===== config.mk =====
export PLATFORM = ihp-sg13g2
export DESIGN_NAME = reg_cmd_sequencer
export DESIGN_NICKNAME = d
export VERILOG_FILES = /design/src/rtl/reg_cmd_sequencer.sv
export SDC_FILE = /design/constraint.sdc
export NUM_CORES = 1
export LEC_CHECK = 0
export ABC_CLOCK_PERIOD_IN_PS = 1200
export BUFFER_PORTS_ARGS = -buffer_cell sg13g2_buf_4
export CAP_MARGIN = 25
export CELL_PAD_IN_SITES_DETAIL_PLACEMENT = 0
export CELL_PAD_IN_SITES_GLOBAL_PLACEMENT = 1
export CORE_ASPECT_RATIO = 1.1
export CORE_MARGIN = 17
export CORE_UTILIZATION = 41
export CTS_BUF_LIST = sg13g2_buf_8
export DETAILED_ROUTE_END_ITERATION = 8
export MAX_ROUTING_LAYER = Metal4
export PLACE_DENSITY_LB_ADDON = 0.08
export SLEW_MARGIN = 40
export SYNTH_ARGS = -nofsm -noshare
export SYNTH_HDL_FRONTEND = slang
export SYNTH_SLANG_ARGS = --single-unit

===== constraint.sdc =====
create_clock -name clock -period 1.2 [get_ports clock]
set_clock_uncertainty 0.15 [all_clocks]
set_input_delay 0.06 -clock clock [delete_from_list [all_inputs] [get_ports clock]]
set_output_delay 0.06 -clock clock [all_outputs]
set_load 0.05 [all_outputs]

===== src/rtl/reg_cmd_sequencer.sv =====
// rtl/reg_cmd_sequencer.sv - command sequencer driving E/FunSel/In of a 16-bit register
// LOAD gathers two bytes; INC/DEC repeat cmd_count+1 enables; all register-side outputs are flopped.
module reg_cmd_sequencer #(
    parameter int LOW_FIRST = 1,
    parameter int CNT_W     = 4,
    parameter int TIMEOUT   = 16
) (
    input  logic             clock,
    input  logic             reset,
    input  logic             cmd_valid,
    output logic             cmd_ready,
    input  logic [1:0]       cmd_op,
    input  logic [CNT_W-1:0] cmd_count,
    input  logic             byte_valid,
    output logic             byte_ready,
    input  logic [7:0]       byte_in,
    output logic             reg_E,
    output logic [1:0]       reg_FunSel,
    output logic [15:0]      reg_In,
    output logic             done,
    output logic             err
);
    localparam int WAIT_W = (TIMEOUT > 1) ? $clog2(TIMEOUT) : 1;
    localparam logic [WAIT_W-1:0] WAIT_LAST = WAIT_W'(TIMEOUT - 1);
    localparam bit TIMEOUT_EN = (TIMEOUT != 0);

    localparam logic [1:0] OP_LOAD  = 2'b10;
    localparam logic [1:0] OP_CLEAR = 2'b11;

    typedef enum logic [2:0] {IDLE, GET_B0, GET_B1, ISSUE, REPEAT} state_t;

    state_t            state, state_n;
    logic [CNT_W-1:0]  rep_cnt, rep_cnt_n;
    logic [WAIT_W-1:0] wait_cnt, wait_cnt_n;
    logic [7:0]        byte0, byte0_n;
    logic [1:0]        op_q, op_n;
    logic              e_n, done_n, err_n;
    logic [1:0]        fs_n;
    logic [15:0]       in_n;
    logic              timeout_hit;

    assign cmd_ready   = (state == IDLE);
    assign byte_ready  = (state == GET_B0) || (state == GET_B1);
    assign timeout_hit = TIMEOUT_EN && (wait_cnt == WAIT_LAST);

    always_ff @(posedge clock) begin
        if (reset) begin
            state      <= IDLE;
            rep_cnt    <= '0;
            wait_cnt   <= '0;
            byte0      <= '0;
            op_q       <= '0;
            reg_E      <= 1'b0;
            reg_FunSel <= 2'b00;
            reg_In     <= '0;
            done       <= 1'b0;
            err        <= 1'b0;
        end else begin
            state      <= state_n;
            rep_cnt    <= rep_cnt_n;
            wait_cnt   <= wait_cnt_n;
            byte0      <= byte0_n;
            op_q       <= op_n;
            reg_E      <= e_n;
            reg_FunSel <= fs_n;
            reg_In     <= in_n;
            done       <= done_n;
            err        <= err_n;
        end
    end

    // Outputs are computed for the state being entered, so each enable lands one cycle after its trigger.
    always_comb begin
        state_n    = state;
        rep_cnt_n  = rep_cnt;
        wait_cnt_n = wait_cnt;
        byte0_n    = byte0;
        op_n       = op_q;
        e_n        = 1'b0;
        fs_n       = reg_FunSel;
        in_n       = reg_In;
        done_n     = 1'b0;
        err_n      = 1'b0;
        case (state)
            IDLE: begin
                if (cmd_valid) begin
                    op_n = cmd_op;
                    if (cmd_op == OP_LOAD) begin
                        state_n    = GET_B0;
                        wait_cnt_n = '0;
                    end else if (cmd_op == OP_CLEAR) begin
                        state_n = ISSUE;
                        e_n     = 1'b1;
                        fs_n    = OP_CLEAR;
                        done_n  = 1'b1;
                    end else begin
                        state_n   = REPEAT;
                        rep_cnt_n = cmd_count;
                        e_n       = 1'b1;
                        fs_n      = cmd_op;
                        done_n    = (cmd_count == '0);
                    end
                end
            end
            GET_B0, GET_B1: begin
                if (byte_valid) begin
                    wait_cnt_n = '0;
                    if (state == GET_B0) begin
                        byte0_n = byte_in;
                        state_n = GET_B1;
                    end else begin
                        in_n    = (LOW_FIRST != 0) ? {byte_in, byte0} : {byte0, byte_in};
                        state_n = ISSUE;
                        e_n     = 1'b1;
                        fs_n    = op_q;
                        done_n  = 1'b1;
                    end
                end else if (timeout_hit) begin
                    wait_cnt_n = '0;
                    state_n    = IDLE;
                    err_n      = 1'b1;
                end else begin
                    wait_cnt_n = wait_cnt + WAIT_W'(1);
                end
            end
            ISSUE: state_n = IDLE;
            REPEAT: begin
                // rep_cnt counts enables still owed after the current one; zero means this is the last.
                if (rep_cnt == '0) begin
                    state_n = IDLE;
                end else begin
                    rep_cnt_n = rep_cnt - CNT_W'(1);
                    e_n       = 1'b1;
                    done_n    = (rep_cnt == CNT_W'(1));
                end
            end
            default: state_n = IDLE;
        endcase
    end
endmodule


# Word-level counts from Yosys, hierarchy flattened
# Index checks and enable logic that the tools add are counted.
[totals]
ff_bits = 42
out_inout_bits = 23
wordCells = 81
[op_classes]
addsub = 2
eq_ne = 16
muxes = 36
bitwise_logic = 2
reduce_logical = 15
[ops]
columns = ["op", "n"]
rows = [
  ["two-way mux 4 bit", 8],
  ["two-way mux 3 bit", 6],
  ["one-hot mux 4 bit (2 select lines)", 2],
  ["!= test 2 bit, second input constant", 7],
  ["AND reduction 3 bit", 4],
  ["two-way mux 1 bit", 11],
  ["two-way mux 2 bit", 5],
  ["AND reduction 5 bit", 2],
  ["one-hot mux 3 bit (3 select lines)", 1],
  ["logical NOT 4 bit", 2],
  ["one-hot mux 1 bit (3 select lines)", 2],
  ["adder 4 x 1 -> 4 bit, second input constant", 1],
  ["== test 2 bit, second input constant", 2],
  ["== test 4 x 1 -> 1 bit, second input constant", 1],
  ["== test 4 bit, second input constant", 1],
  ["one-hot mux 2 bit (2 select lines)", 1],
  ["nonzero test 2 bit", 2],
  ["subtractor 4 x 1 -> 4 bit, second input constant", 1],
  ["== test 3 x 1 -> 1 bit, second input constant", 1],
  ["== test 3 x 2 -> 1 bit, second input constant", 1],
  ["== test 3 bit, second input constant", 1],
  ["logical NOT 3 bit", 1],
  ["!= test 3 bit, second input constant", 1],
  ["OR reduction 3 bit", 1],
  ["5 further kinds", 6],
]

# Depth between registers and ports, before layout
# Gate-level depths: netlist of run 1.
[depth]
depth_word = 5
depth_mapped = 7
mapped_depth_nobuf = 5

# Worst setup path before layout of run 1
# OpenSTA, ideal clock, no wires.
[synth_path]
path_type = "register to register"
startpoint = "reg state[1]"
endpoint = "reg reg_FunSel[1]"
setup_time_ns = 0.139
t_arrival_ns = 0.950
required_ns = 0.911
slack_ns = -0.039
path_stages_with_launch = 7
n_path_buf = 1
synth_period_minus_slack_ns = 1.239
path_cell_list = "dfrbpq_1 > buf_8 > xnor2_1 > or2_1 > inv_1 > a22oi_1 > a221oi_1"
[synth_via]
elab_chain_len = 4
word_cells_on_any_way = 11
classes_between = "eq/ne: 6; mux: 1; reduce/logical: 4"
[synth_rtl]
columns = ["item", "line_no", "text"]
rows = [
  ["start, declared", "32", "state_t state, state_n;"],
  ["start signal, assigned", "59", "state <= state_n;"],
  ["== test 3 x 1 -> 1 bit or == test 3 x 2 -> 1 bit (tied branches)", "84, 108", ""],
  ["OR reduction 2 bit", "84", "case (state)"],
  ["!= test 2 bit (no source line) or nonzero test 2 bit (tied branches)", "--", ""],
  ["AND reduction 5 bit (no source line)", "--", ""],
  ["end signal, assigned", "65", "reg_FunSel <= fs_n;"],
  ["end, declared", "18", "output logic [1:0] reg_FunSel,"],
]
# Several ways; a longest one is shown, not always the timed one.
# A chain may end at the register's enable or synchronous reset.

# Final worst setup path of run 1
[layout_path]
startpoint = "reg state[0]"
endpoint = "reg wait_cnt[1]"
[layout_via]
elab_chain_len = 4
word_cells_on_any_way = 9
classes_between = "eq/ne: 4; mux: 1; reduce/logical: 4"
[layout_rtl]
columns = ["item", "line_no", "text"]
rows = [
  ["== test 3 x 1 -> 1 bit or == test 3 x 2 -> 1 bit (tied branches)", "84", ""],
  ["OR reduction 2 bit", "84", ""],
  ["nonzero test 2 bit (no source line)", "--", ""],
  ["AND reduction 3 bit (no source line)", "--", ""],
  ["end signal, assigned", "61", "wait_cnt <= wait_cnt_n;"],
  ["end, declared", "34", "logic [WAIT_W-1:0] wait_cnt, wait_cnt_n;"],
]
# Several ways; a longest one is shown, not always the timed one.

==> results of run 1 <==
layer usage:
layer	GRT usage	up-vias	wire length [um]
Metal5	-	-	0
Metal4	0	0	92
Metal3	0.0955	24	3010
Metal2	0.175	820	4390
Metal1	-	1082	-
Yosys cell counts (all sizes together):
cell,count
a21o,6
a22oi,1
o21ai,9
and2,3
dfrbpq,42
a221oi,7
or2,3
or3,2
nand3,8
xor2,2
nand2b,4
nand2,58
tiehi,1
and3,2
xnor2,1
nor2b,8
buf,12
inv,9
nor4,1
nand4,1
a21oi,32
or4,3
nor3,10
mux2,3
nor2,11
final timing paths:
check / to / slack, ps / cells past startpoint
max: wait_cnt[1] / 60 / 5
min: rep_cnt[1] / 10 / 4
max reg2reg: wait_cnt[1] / 60 / 5
min reg2reg: reg_In[2] / 140 / 2
registers in the layout, summed over array words and instances (netlist names):
signal / flops
reg_In: 16
reg_FunSel: 2
done: 1
state: 3
reg_E: 1
wait_cnt: 4
err: 1
byte0: 8
rep_cnt: 4
op_q: 2
power groups by stage:
stage | clock [mW] | combinational (mW) | sequential [mW]
finish | 0.940 | 0.843 | 2.10
global route | 1.04 | 0.923 | 2.11
CTS | 0.976 | 0.806 | 2.10
global placement | 0 | 0.782 | 2.11
floorplan | 0 | 0.446 | 2.17
detailed placement | 0 | 0.778 | 2.11
worst max-delay path: cells and delay by family, from the launching register on:
| kind | cells | cell delay, ps |
|---|---|---|
| AOI/OAI and AO/OA | 2 | 170 |
| DFF | 1 | 220 |
| xor gates and xnor gates | 1 | 150 |
| and+or+nand+nor | 1 | 230 |
| buffers and inverters | 1 | 110 |
kinds of logic after synthesis:
logic type,count (synthesis),synth area share
AO/OA/AOI/OAI,55,0.146
AND/OR/NAND/NOR,114,0.248
buffers and inverters,21,0.0443
multiplexers,3,0.0141
flip-flops,42,0.535
XOR/XNOR,3,0.0113
other,1,0.00189
cell usage in the layout (no fill, tap or decap), drive strengths merged, types with 2 or more instances in the layout:
cell and n:
buf 90, nand2 58, tiehi 42, dfrbpq 42, a21oi 32, inv 15
dlygate4sd3 12, nor2 11, nor3 10, o21ai 9, nand3 8, nor2b 8
a221oi 7, a21o 6, nand2b 4, and2 3, or4 3, mux2 3
or2 3, xor2 2, or3 2, and3 2
through the flow:
stage	total power, mW	cells
detailed placement	2.89	343
CTS	3.88	370
floorplan	2.62	280
global route	4.07	376
finish	3.89	376
global placement	2.89	343
layout make-up:
type / instances / share of cell area
flip-flops and latches: 42 / 0.380
inverters: 9 / 0.0104
tie cells: 42 / 0.0561
clock buffers: 9 / 0.0391
multi-input cells: 175 / 0.301
clock inverters: 6 / 0.00601
repair buffers: 93 / 0.208
timing repair:
action	CTS	global route
hold endpoints to repair	24	0
resized for setup	0	9
hold buffers	12	0
setup endpoints to repair	0	34
setup buffers	0	6
==> results.py, run 1 <==
metrics = {
    "die": {
        "dieArea_um2": 17100,
        "die_y_um": 136,
        "io_pins": 41,
        "die_x_um": 126,
        "core_region_area_um2": 9010,
        "tap_cells": 0,
        "initial_core_util": 0.427,
        "rows": 26,
    },
    "outcome": {
        "outcome": "finished, final reports clean",
    },
    "timing": {
        "fin_crit_sh": 0.951,
        "maxSlewViolCount": 0,
        "drv_fanout": 0,
        "worst_hold_slack_ps": 10.3,
        "worst_pin_slew_ps": 214,
        "post-route-min-period_ps": 1140,
        "setup_viol": 0,
        "hold_viol": 0,
        "rsz0062_at_grt": "yes",
        "setup_ws_ps": 59.2,
        "setup_tns_ps": 0,
        "max_slew_margin": 0.915,
        "max_freq_ghz": 0.877,
    },
    "logic_synthesis": {
        "postSynthAreaPerCell_um2": 16.1,
        "yosys.area.top_type": "dfrbpq_1",
        "synthesis.area_um2": 3850,
        "synth.top_cell.area_share": 0.535,
        "syn_inst": 239,
        "ys_seq_elements": 42,
        "synthTopCellsByArea": "dfrbpq_1, nand2_1, a21oi_1",
        "ys_warn_count": 1,
        "ys_types": 32,
        "ys_seq_area_frac": 0.535,
    },
    "critical_path": {
        "critPathKind": "reg2reg",
        "r2r_start": "state[0]",
        "required_ps": 1110,
        "crit_path_max_incr_delay_ps": 230,
        "endpoint_kind": "register",
        "critical_path.startpoint": "state[0]",
        "slowest_stage": "or4_1",
        "crit_fanout": 7,
        "cp_data_arrival_time_ps": 1050,
        "path_cells": "xnor2_1 -> buf_1 -> or4_1 -> a21oi_1 -> a21o_1",
        "crit_path_start_kind": "register",
    },
    "clock_tree": {
        "clk_pin_slew_ps": 30,
        "root_buffer": "buf_8",
        "clk_path_buf_depth": 2,
        "cts_num_sinks": 42,
        "clock_latency_ps": 170,
        "cts_buffers": 9,
        "cts_tree": "done",
        "htreeDepth": 3,
    },
    "grt": {
        "track_usage": 0.0907,
        "grt_pass1_wl_mm": 12.2,
        "grt_max_degree": 9,
        "antenna_found_initial": 0,
        "grt-ovfl-total": 0,
        "first_global_vias": 2059,
    },
    "route": {
        "drtIter0Drc": 85,
        "via_per_inst": 5.12,
        "num_vias": 1926,
        "detail-route-antenna-nets": 0,
        "wirelength_mm": 7.49,
        "drtPass1Iterations": 4,
        "wl_per_cell_um": 19.9,
        "drc": 0,
    },
    "placement": {
        "post-place-ws_ps": 16.9,
        "hpwlAfterDp_mm": 5.83,
        "dpl_cell_area_um2": 4920,
        "io_buffers": 40,
        "place_congestion": 0.609,
    },
    "finish": {
        "insertedDiodeCount": 0,
        "seq_area_um2": 2060,
        "final_core_util": 0.603,
        "fin_area_um2": 5430,
        "drive_gt1_frac": 0.191,
        "multi_input_area_um2": 1630,
        "final_nets": 390,
        "syn2layout_area_growth_pct": 41.2,
        "num-fill-cells": 491,
    },
    "power": {
        "ir_drop_v": 0.00622,
        "power-per-cell-area_nw_per_um2": 715,
        "intPower_mw": 2.99,
        "power.leakage_nw": 256,
        "p_comb_frac": 0.217,
        "p_seq_frac": 0.541,
        "p_switching_mw": 0.897,
        "clkPwrFrac": 0.242,
        "switching_share": 0.231,
    },
    "worst_hold_path": {
        "min_from": "cmd_count[1]",
        "hp-class": "in2reg",
    },
    "job": {
        "maxCapViolCount": 0,
    },
}
No activity file was read; power rests on OpenSTA's default activity.
==> inputs of run 2 (changes only) <==
ABC_CLOCK_PERIOD_IN_PS = 1300   (was 1200)
CORE_UTILIZATION = 45   (was 41)
clock period = 1.3 ns   (was 1.2 ns; I/O delays follow)
==> run 2 against run 1 <==
First-iteration DRC count increased by 42%. Worst hold slack got worse by 0.51 ps. Highest routed layer unchanged. Die area decreased by 6.6%. Core utilization increased by 2.2 points. Flip-flop and latch count unchanged. Cell area decreased by 4.5%.
==> results.py, run 2 (synthesized netlist as in run 1, its figures left out) <==
metrics = {
    "finish": {
        "syn2layout_area_growth_pct": 34.8,
        "final_nets": 368,
        "final_core_util": 0.625,
        "num-fill-cells": 463,
        "layout_common_cells": "nand2_1, tiehi, dfrbpq_1, buf_4, a21oi_1",
        "drive_gt1_frac": 0.172,
        "top_register": "reg_In",
        "top_regs": "reg_In x16, byte0 x8",
        "fin_cells": 354,
        "insertedDiodeCount": 0,
        "largest_reg_flops": 16,
        "final_common_cell": "nand2_1",
    },
    "critical_path": {
        "critPathKind": "reg2reg",
        "crit_path_start_kind": "register",
        "rrSetupSlack_ps": 80,
        "crit_fanout": 8,
        "endpoint_kind": "register",
        "required_ps": 1180,
        "cp_data_arrival_time_ps": 1100,
    },
    "die": {
        "die_x_um": 122,
        "dieArea_um2": 16000,
        "rows": 25,
        "core_region_area_um2": 8300,
        "die_y_um": 131,
        "initial_core_util": 0.464,
        "tap_cells": 0,
        "io_pins": 41,
    },
    "route": {
        "drtPass1Iterations": 4,
        "drtIter0Drc": 121,
        "via_per_inst": 5.40,
        "drc": 0,
        "wl_per_cell_um": 20.2,
        "num_vias": 1910,
        "wirelength_mm": 7.17,
        "detail-route-antenna-nets": 0,
    },
    "timing": {
        "setup_tns_ps": 0,
        "max_slew_margin": 0.908,
        "max_freq_ghz": 0.823,
        "setup_viol": 0,
        "post-route-min-period_ps": 1220,
        "rsz0062_at_grt": "no",
        "drv_fanout": 0,
        "maxSlewViolCount": 0,
        "setup_ws_ps": 84.3,
        "hold_viol": 0,
        "fin_crit_sh": 0.935,
        "worst_pin_slew_ps": 231,
    },
    "grt": {
        "grt-ovfl-total": 0,
        "grt_max_degree": 9,
        "grt_pass1_wl_mm": 11.6,
        "antenna_found_initial": 0,
        "first_global_vias": 1979,
        "track_usage": 0.0890,
    },
    "power": {
        "power.leakage_nw": 221,
        "p_seq_frac": 0.556,
        "clkPwrFrac": 0.249,
        "power-per-cell-area_nw_per_um2": 674,
        "intPower_mw": 2.69,
        "switching_share": 0.229,
        "ir_drop_v": 0.0102,
        "p_comb_frac": 0.195,
        "p_switching_mw": 0.801,
        "design_power_total_mw": 3.50,
    },
    "clock_tree": {
        "clock_latency_ps": 170,
        "cts_tree": "done",
        "cts_num_sinks": 42,
        "htreeDepth": 3,
        "root_buffer": "buf_8",
        "clk_pin_slew_ps": 30,
        "cts_buffers": 9,
        "clk_path_buf_depth": 2,
    },
    "placement": {
        "place_congestion": 0.617,
        "dp_cells": 327,
        "hpwlAfterDp_mm": 5.51,
        "io_buffers": 40,
        "post-place-ws_ps": 52.3,
    },
    "worst_hold_path": {
        "hp-class": "in2reg",
    },
    "outcome": {
        "outcome": "finished, final reports clean",
    },
    "job": {
        "maxCapViolCount": 0,
    },
}
==> run 2: changes by cell type in the layout (fill, tap and decap cells not counted), moves of 2 or more <==
| cell | before | now |
|---|---|---|
| buf_1 | 32 | 16 |
| buf_4 | 42 | 40 |
| buf_8 | 11 | 9 |
| dfrbpq_1 | 39 | 41 |
| dfrbpq_2 | 3 | 1 |
| dlygate4sd3_1 | 12 | 10 |
==> run 2: repair_timing <==
item / in CTS / in global routing
hold buffers: 10 / 0
setup buffers: 0 / 2
endpoints found under the hold margin: 19 / 0
endpoints found under the setup margin: 0 / 15
resized for setup: 0 / 3
==> run 2: final cells by class <==
class / instances / area [um^2] / area share
Clock buffer: 9 / 212 / 0.0409
Inverter: 9 / 54.4 / 0.0105
Sequential cell: 42 / 2060 / 0.397
Multi-Input combinational cell: 175 / 1620 / 0.312
Timing Repair Buffer: 71 / 905 / 0.174
Clock inverter: 6 / 32.7 / 0.00629
Tie cell: 42 / 305 / 0.0587
==> run 2: layer usage <==
metal,vias to the layer above,part of all wire,wire [um],global-route usage
Metal5,-,0,0,-
Metal4,0,0.021,148,0
Metal3,33,0.40,2880,0.0921
Metal2,844,0.58,4140,0.174
Metal1,1033,-,-,-
==> run 2: path summary, 6_finish.rpt <==
check                             startpoint            end  cells past startpoint
worst max-delay path                state[1]  reg_FunSel[1]                      5
worst min-delay path            cmd_count[3]     rep_cnt[3]                      3
worst min register to register      byte0[3]      reg_In[3]                      2
worst max register to register      state[1]  reg_FunSel[1]                      5
==> run 2: critical path, stage by stage (launching register included) <==
cell and delay [ps]:
dfrbpq_1 230, or3_2 250, inv_4 60, nand3_1 130, and2_1 120, a221oi_1 140
==> run 2: power groups by stage <==
| stage | clock network, mW | registers, mW | logic, mW |
|---|---|---|---|
| final | 0.871 | 1.94 | 0.682 |
| after global routing | 0.943 | 1.95 | 0.746 |
| after CTS | 0.893 | 1.94 | 0.674 |
| after detailed placement | 0 | 1.96 | 0.652 |
| after global placement | 0 | 1.95 | 0.656 |
| after floorplan | 0 | 2.00 | 0.409 |
==> run 2: metrics by stage <==
step	cell area (um^2)	hold slack [ps]
after floorplan	4150	20.8
after global placement	4760	92.5
after detailed placement	4760	95.6
after CTS	5170	4.63
after global routing	5190	6.72
final	5190	9.77
==> inputs of run 3 (changes only) <==
BUFFER_PORTS_ARGS = unset   (was -buffer_cell sg13g2_buf_4)
DONT_BUFFER_PORTS = 1   (was unset)
==> run 3 against run 2 <==
Die area unchanged. Critical path type unchanged. Core utilization shrank 8.2 points. Clock power about the same. Clock-buffer cell count stayed put. Routed wire length is 0.31% higher. Final cell count down 13%. Worst hold slack got worse by 210 ps. Largest power group unchanged. Sequential share of layout area is 5.9 points higher. Critical path depth unchanged. First-iteration DRC count up 15%. Register-to-register slack lost 50 ps. Cell area shrank 13%. The flow now finishes with violations (hold timing).
==> results.py, run 3 (synthesized netlist as in run 1, its figures left out) <==
metrics = {
    "timing": {
        "hold_viol": 39,
        "worst_hold_slack_ps": -205,
        "setup_viol": 0,
        "rsz0062_at_grt": "yes",
        "worst_pin_slew_ps": 254,
        "max_freq_ghz": 0.791,
        "post-route-min-period_ps": 1260,
        "fin_crit_sh": 0.973,
        "max_slew_margin": 0.899,
        "maxSlewViolCount": 0,
        "setup_tns_ps": 0,
        "drv_fanout": 0,
    },
    "clock_tree": {
        "root_buffer": "buf_8",
        "clock_latency_ps": 170,
        "cts_num_sinks": 42,
        "cts_tree": "done",
        "htreeDepth": 3,
        "clk_pin_slew_ps": 30,
        "clk_path_buf_depth": 2,
        "cts_buffers": 9,
        "postCtsHoldBufs": 4,
    },
    "power": {
        "switching_share": 0.228,
        "power.leakage_nw": 250,
        "intPower_mw": 2.62,
        "ir_drop_v": 0.00521,
        "p_switching_mw": 0.773,
        "clkPwrFrac": 0.256,
        "power-per-cell-area_nw_per_um2": 751,
        "p_comb_frac": 0.152,
        "p_seq_frac": 0.592,
    },
    "route": {
        "drtPass1Iterations": 4,
        "drtIter0Drc": 139,
        "metal2Wirelength_mm": 3.97,
        "drc": 0,
        "wl_per_cell_um": 23.3,
        "num_vias": 1784,
        "dr_wl_metal3_mm": 2.90,
        "wl_metal4_um": 314,
        "highest_layer": "Metal4",
        "via_per_inst": 5.79,
        "wirelength_mm": 7.19,
        "detail-route-antenna-nets": 0,
    },
    "job": {
        "maxCapViolCount": 0,
    },
    "die": {
        "dieArea_um2": 16000,
        "rows": 25,
        "io_pins": 41,
        "die_x_um": 122,
        "tap_cells": 0,
        "initial_core_util": 0.464,
        "core_region_area_um2": 8300,
        "die_y_um": 131,
    },
    "finish": {
        "largest_reg_flops": 16,
        "num-fill-cells": 492,
        "multi_input_area_um2": 1620,
        "final_core_util": 0.543,
        "syn2layout_area_growth_pct": 17.2,
        "final_nets": 322,
        "top_regs": "reg_In x16, byte0 x8",
        "layout_common_cells": "nand2_1, dfrbpq_1, tiehi, a21oi_1, buf_1",
        "fin_area_um2": 4510,
        "final_common_cell": "nand2_1",
        "top_register": "reg_In",
        "drive_gt1_frac": 0.0584,
        "insertedDiodeCount": 0,
        "seq_area_um2": 2060,
    },
    "critical_path": {
        "endpoint_kind": "register",
        "cp_data_arrival_time_ps": 1170,
        "critPathKind": "reg2reg",
        "required_ps": 1200,
        "crit_path_start_kind": "register",
        "crit_fanout": 8,
    },
    "worst_hold_path": {
        "hp-class": "in2reg",
    },
    "grt": {
        "first_global_vias": 1847,
        "grt_max_degree": 42,
        "track_usage": 0.0898,
        "antenna_found_initial": 0,
        "grt-ovfl-total": 0,
        "grt_pass1_wl_mm": 11.6,
    },
    "outcome": {
        "outcome": "finished, violations left",
        "violations": "hold timing",
    },
    "placement": {
        "io_buffers": 0,
        "dpl_cell_area_um2": 4180,
        "place_congestion": 0.610,
        "hpwlAfterDp_mm": 5.53,
    },
}
[run 3: cell types whose count changed in the layout (fill, tap and decap cells not counted), sizes merged]
cell / delta
dlygate4sd3: -6
buf: -40
[run 3: worst paths after layout]
check | end | cells past startpoint | slack [ps] | from
max | rep_cnt[2] | 5 | 40 | state[0]
min | op_q[0] | 1 | -210 | reset
max reg2reg | rep_cnt[2] | 5 | 40 | state[0]
min reg2reg | reg_In[5] | 2 | 140 | byte0[5]
[run 3: final cells by class]
| cell class | instances | area share |
|---|---|---|
| Multi-Input combinational cell | 175 | 0.359 |
| Timing Repair Buffer | 25 | 0.0507 |
| Inverter | 9 | 0.0121 |
| Clock buffer | 9 | 0.0471 |
| Tie cell | 42 | 0.0676 |
| Sequential cell | 42 | 0.456 |
| Clock inverter | 6 | 0.00724 |
[run 3: routing by layer]
layer   vias up  GRT usage
Metal5        -          -
Metal4        0          0
Metal3       45     0.0956
Metal2      796      0.172
Metal1      943          -
[run 3: power by group through the flow]
stage	Combinational, mW	Sequential, mW	Clock [mW]
after floorplan	0.409	2.00	0
after global placement	0.493	2.02	0
after detailed placement	0.493	2.02	0
after CTS	0.503	2.01	0.890
after global routing	0.572	2.02	0.946
final	0.515	2.01	0.869
[run 3: stage by stage]
stage / total power [mW] / worst slack [ps] / hold WS, ps / std cells
after global routing: 3.53 / -21.9 / -219 / 308
after global placement: 2.51 / 84.6 / -17.5 / 288
after floorplan: 2.41 / 61.4 / 20.8 / 280
final: 3.39 / 35.6 / -205 / 308
after detailed placement: 2.52 / 53.8 / -17.3 / 288
after CTS: 3.40 / 37.2 / -205 / 307
[run 3: worst max-delay path: stages (launching register included)]
cell      delay (ps)
dfrbpq_1         240
or3_2            250
inv_4             60
nand2_1          110
a221oi_1         220
a21o_1           120
[run 3: what timing repair did]
action / CTS / global route
endpoints found under the hold margin: 42 / 39
setup endpoints to repair: 0 / 18
resized for setup: 0 / 4
setup buffers: 0 / 1
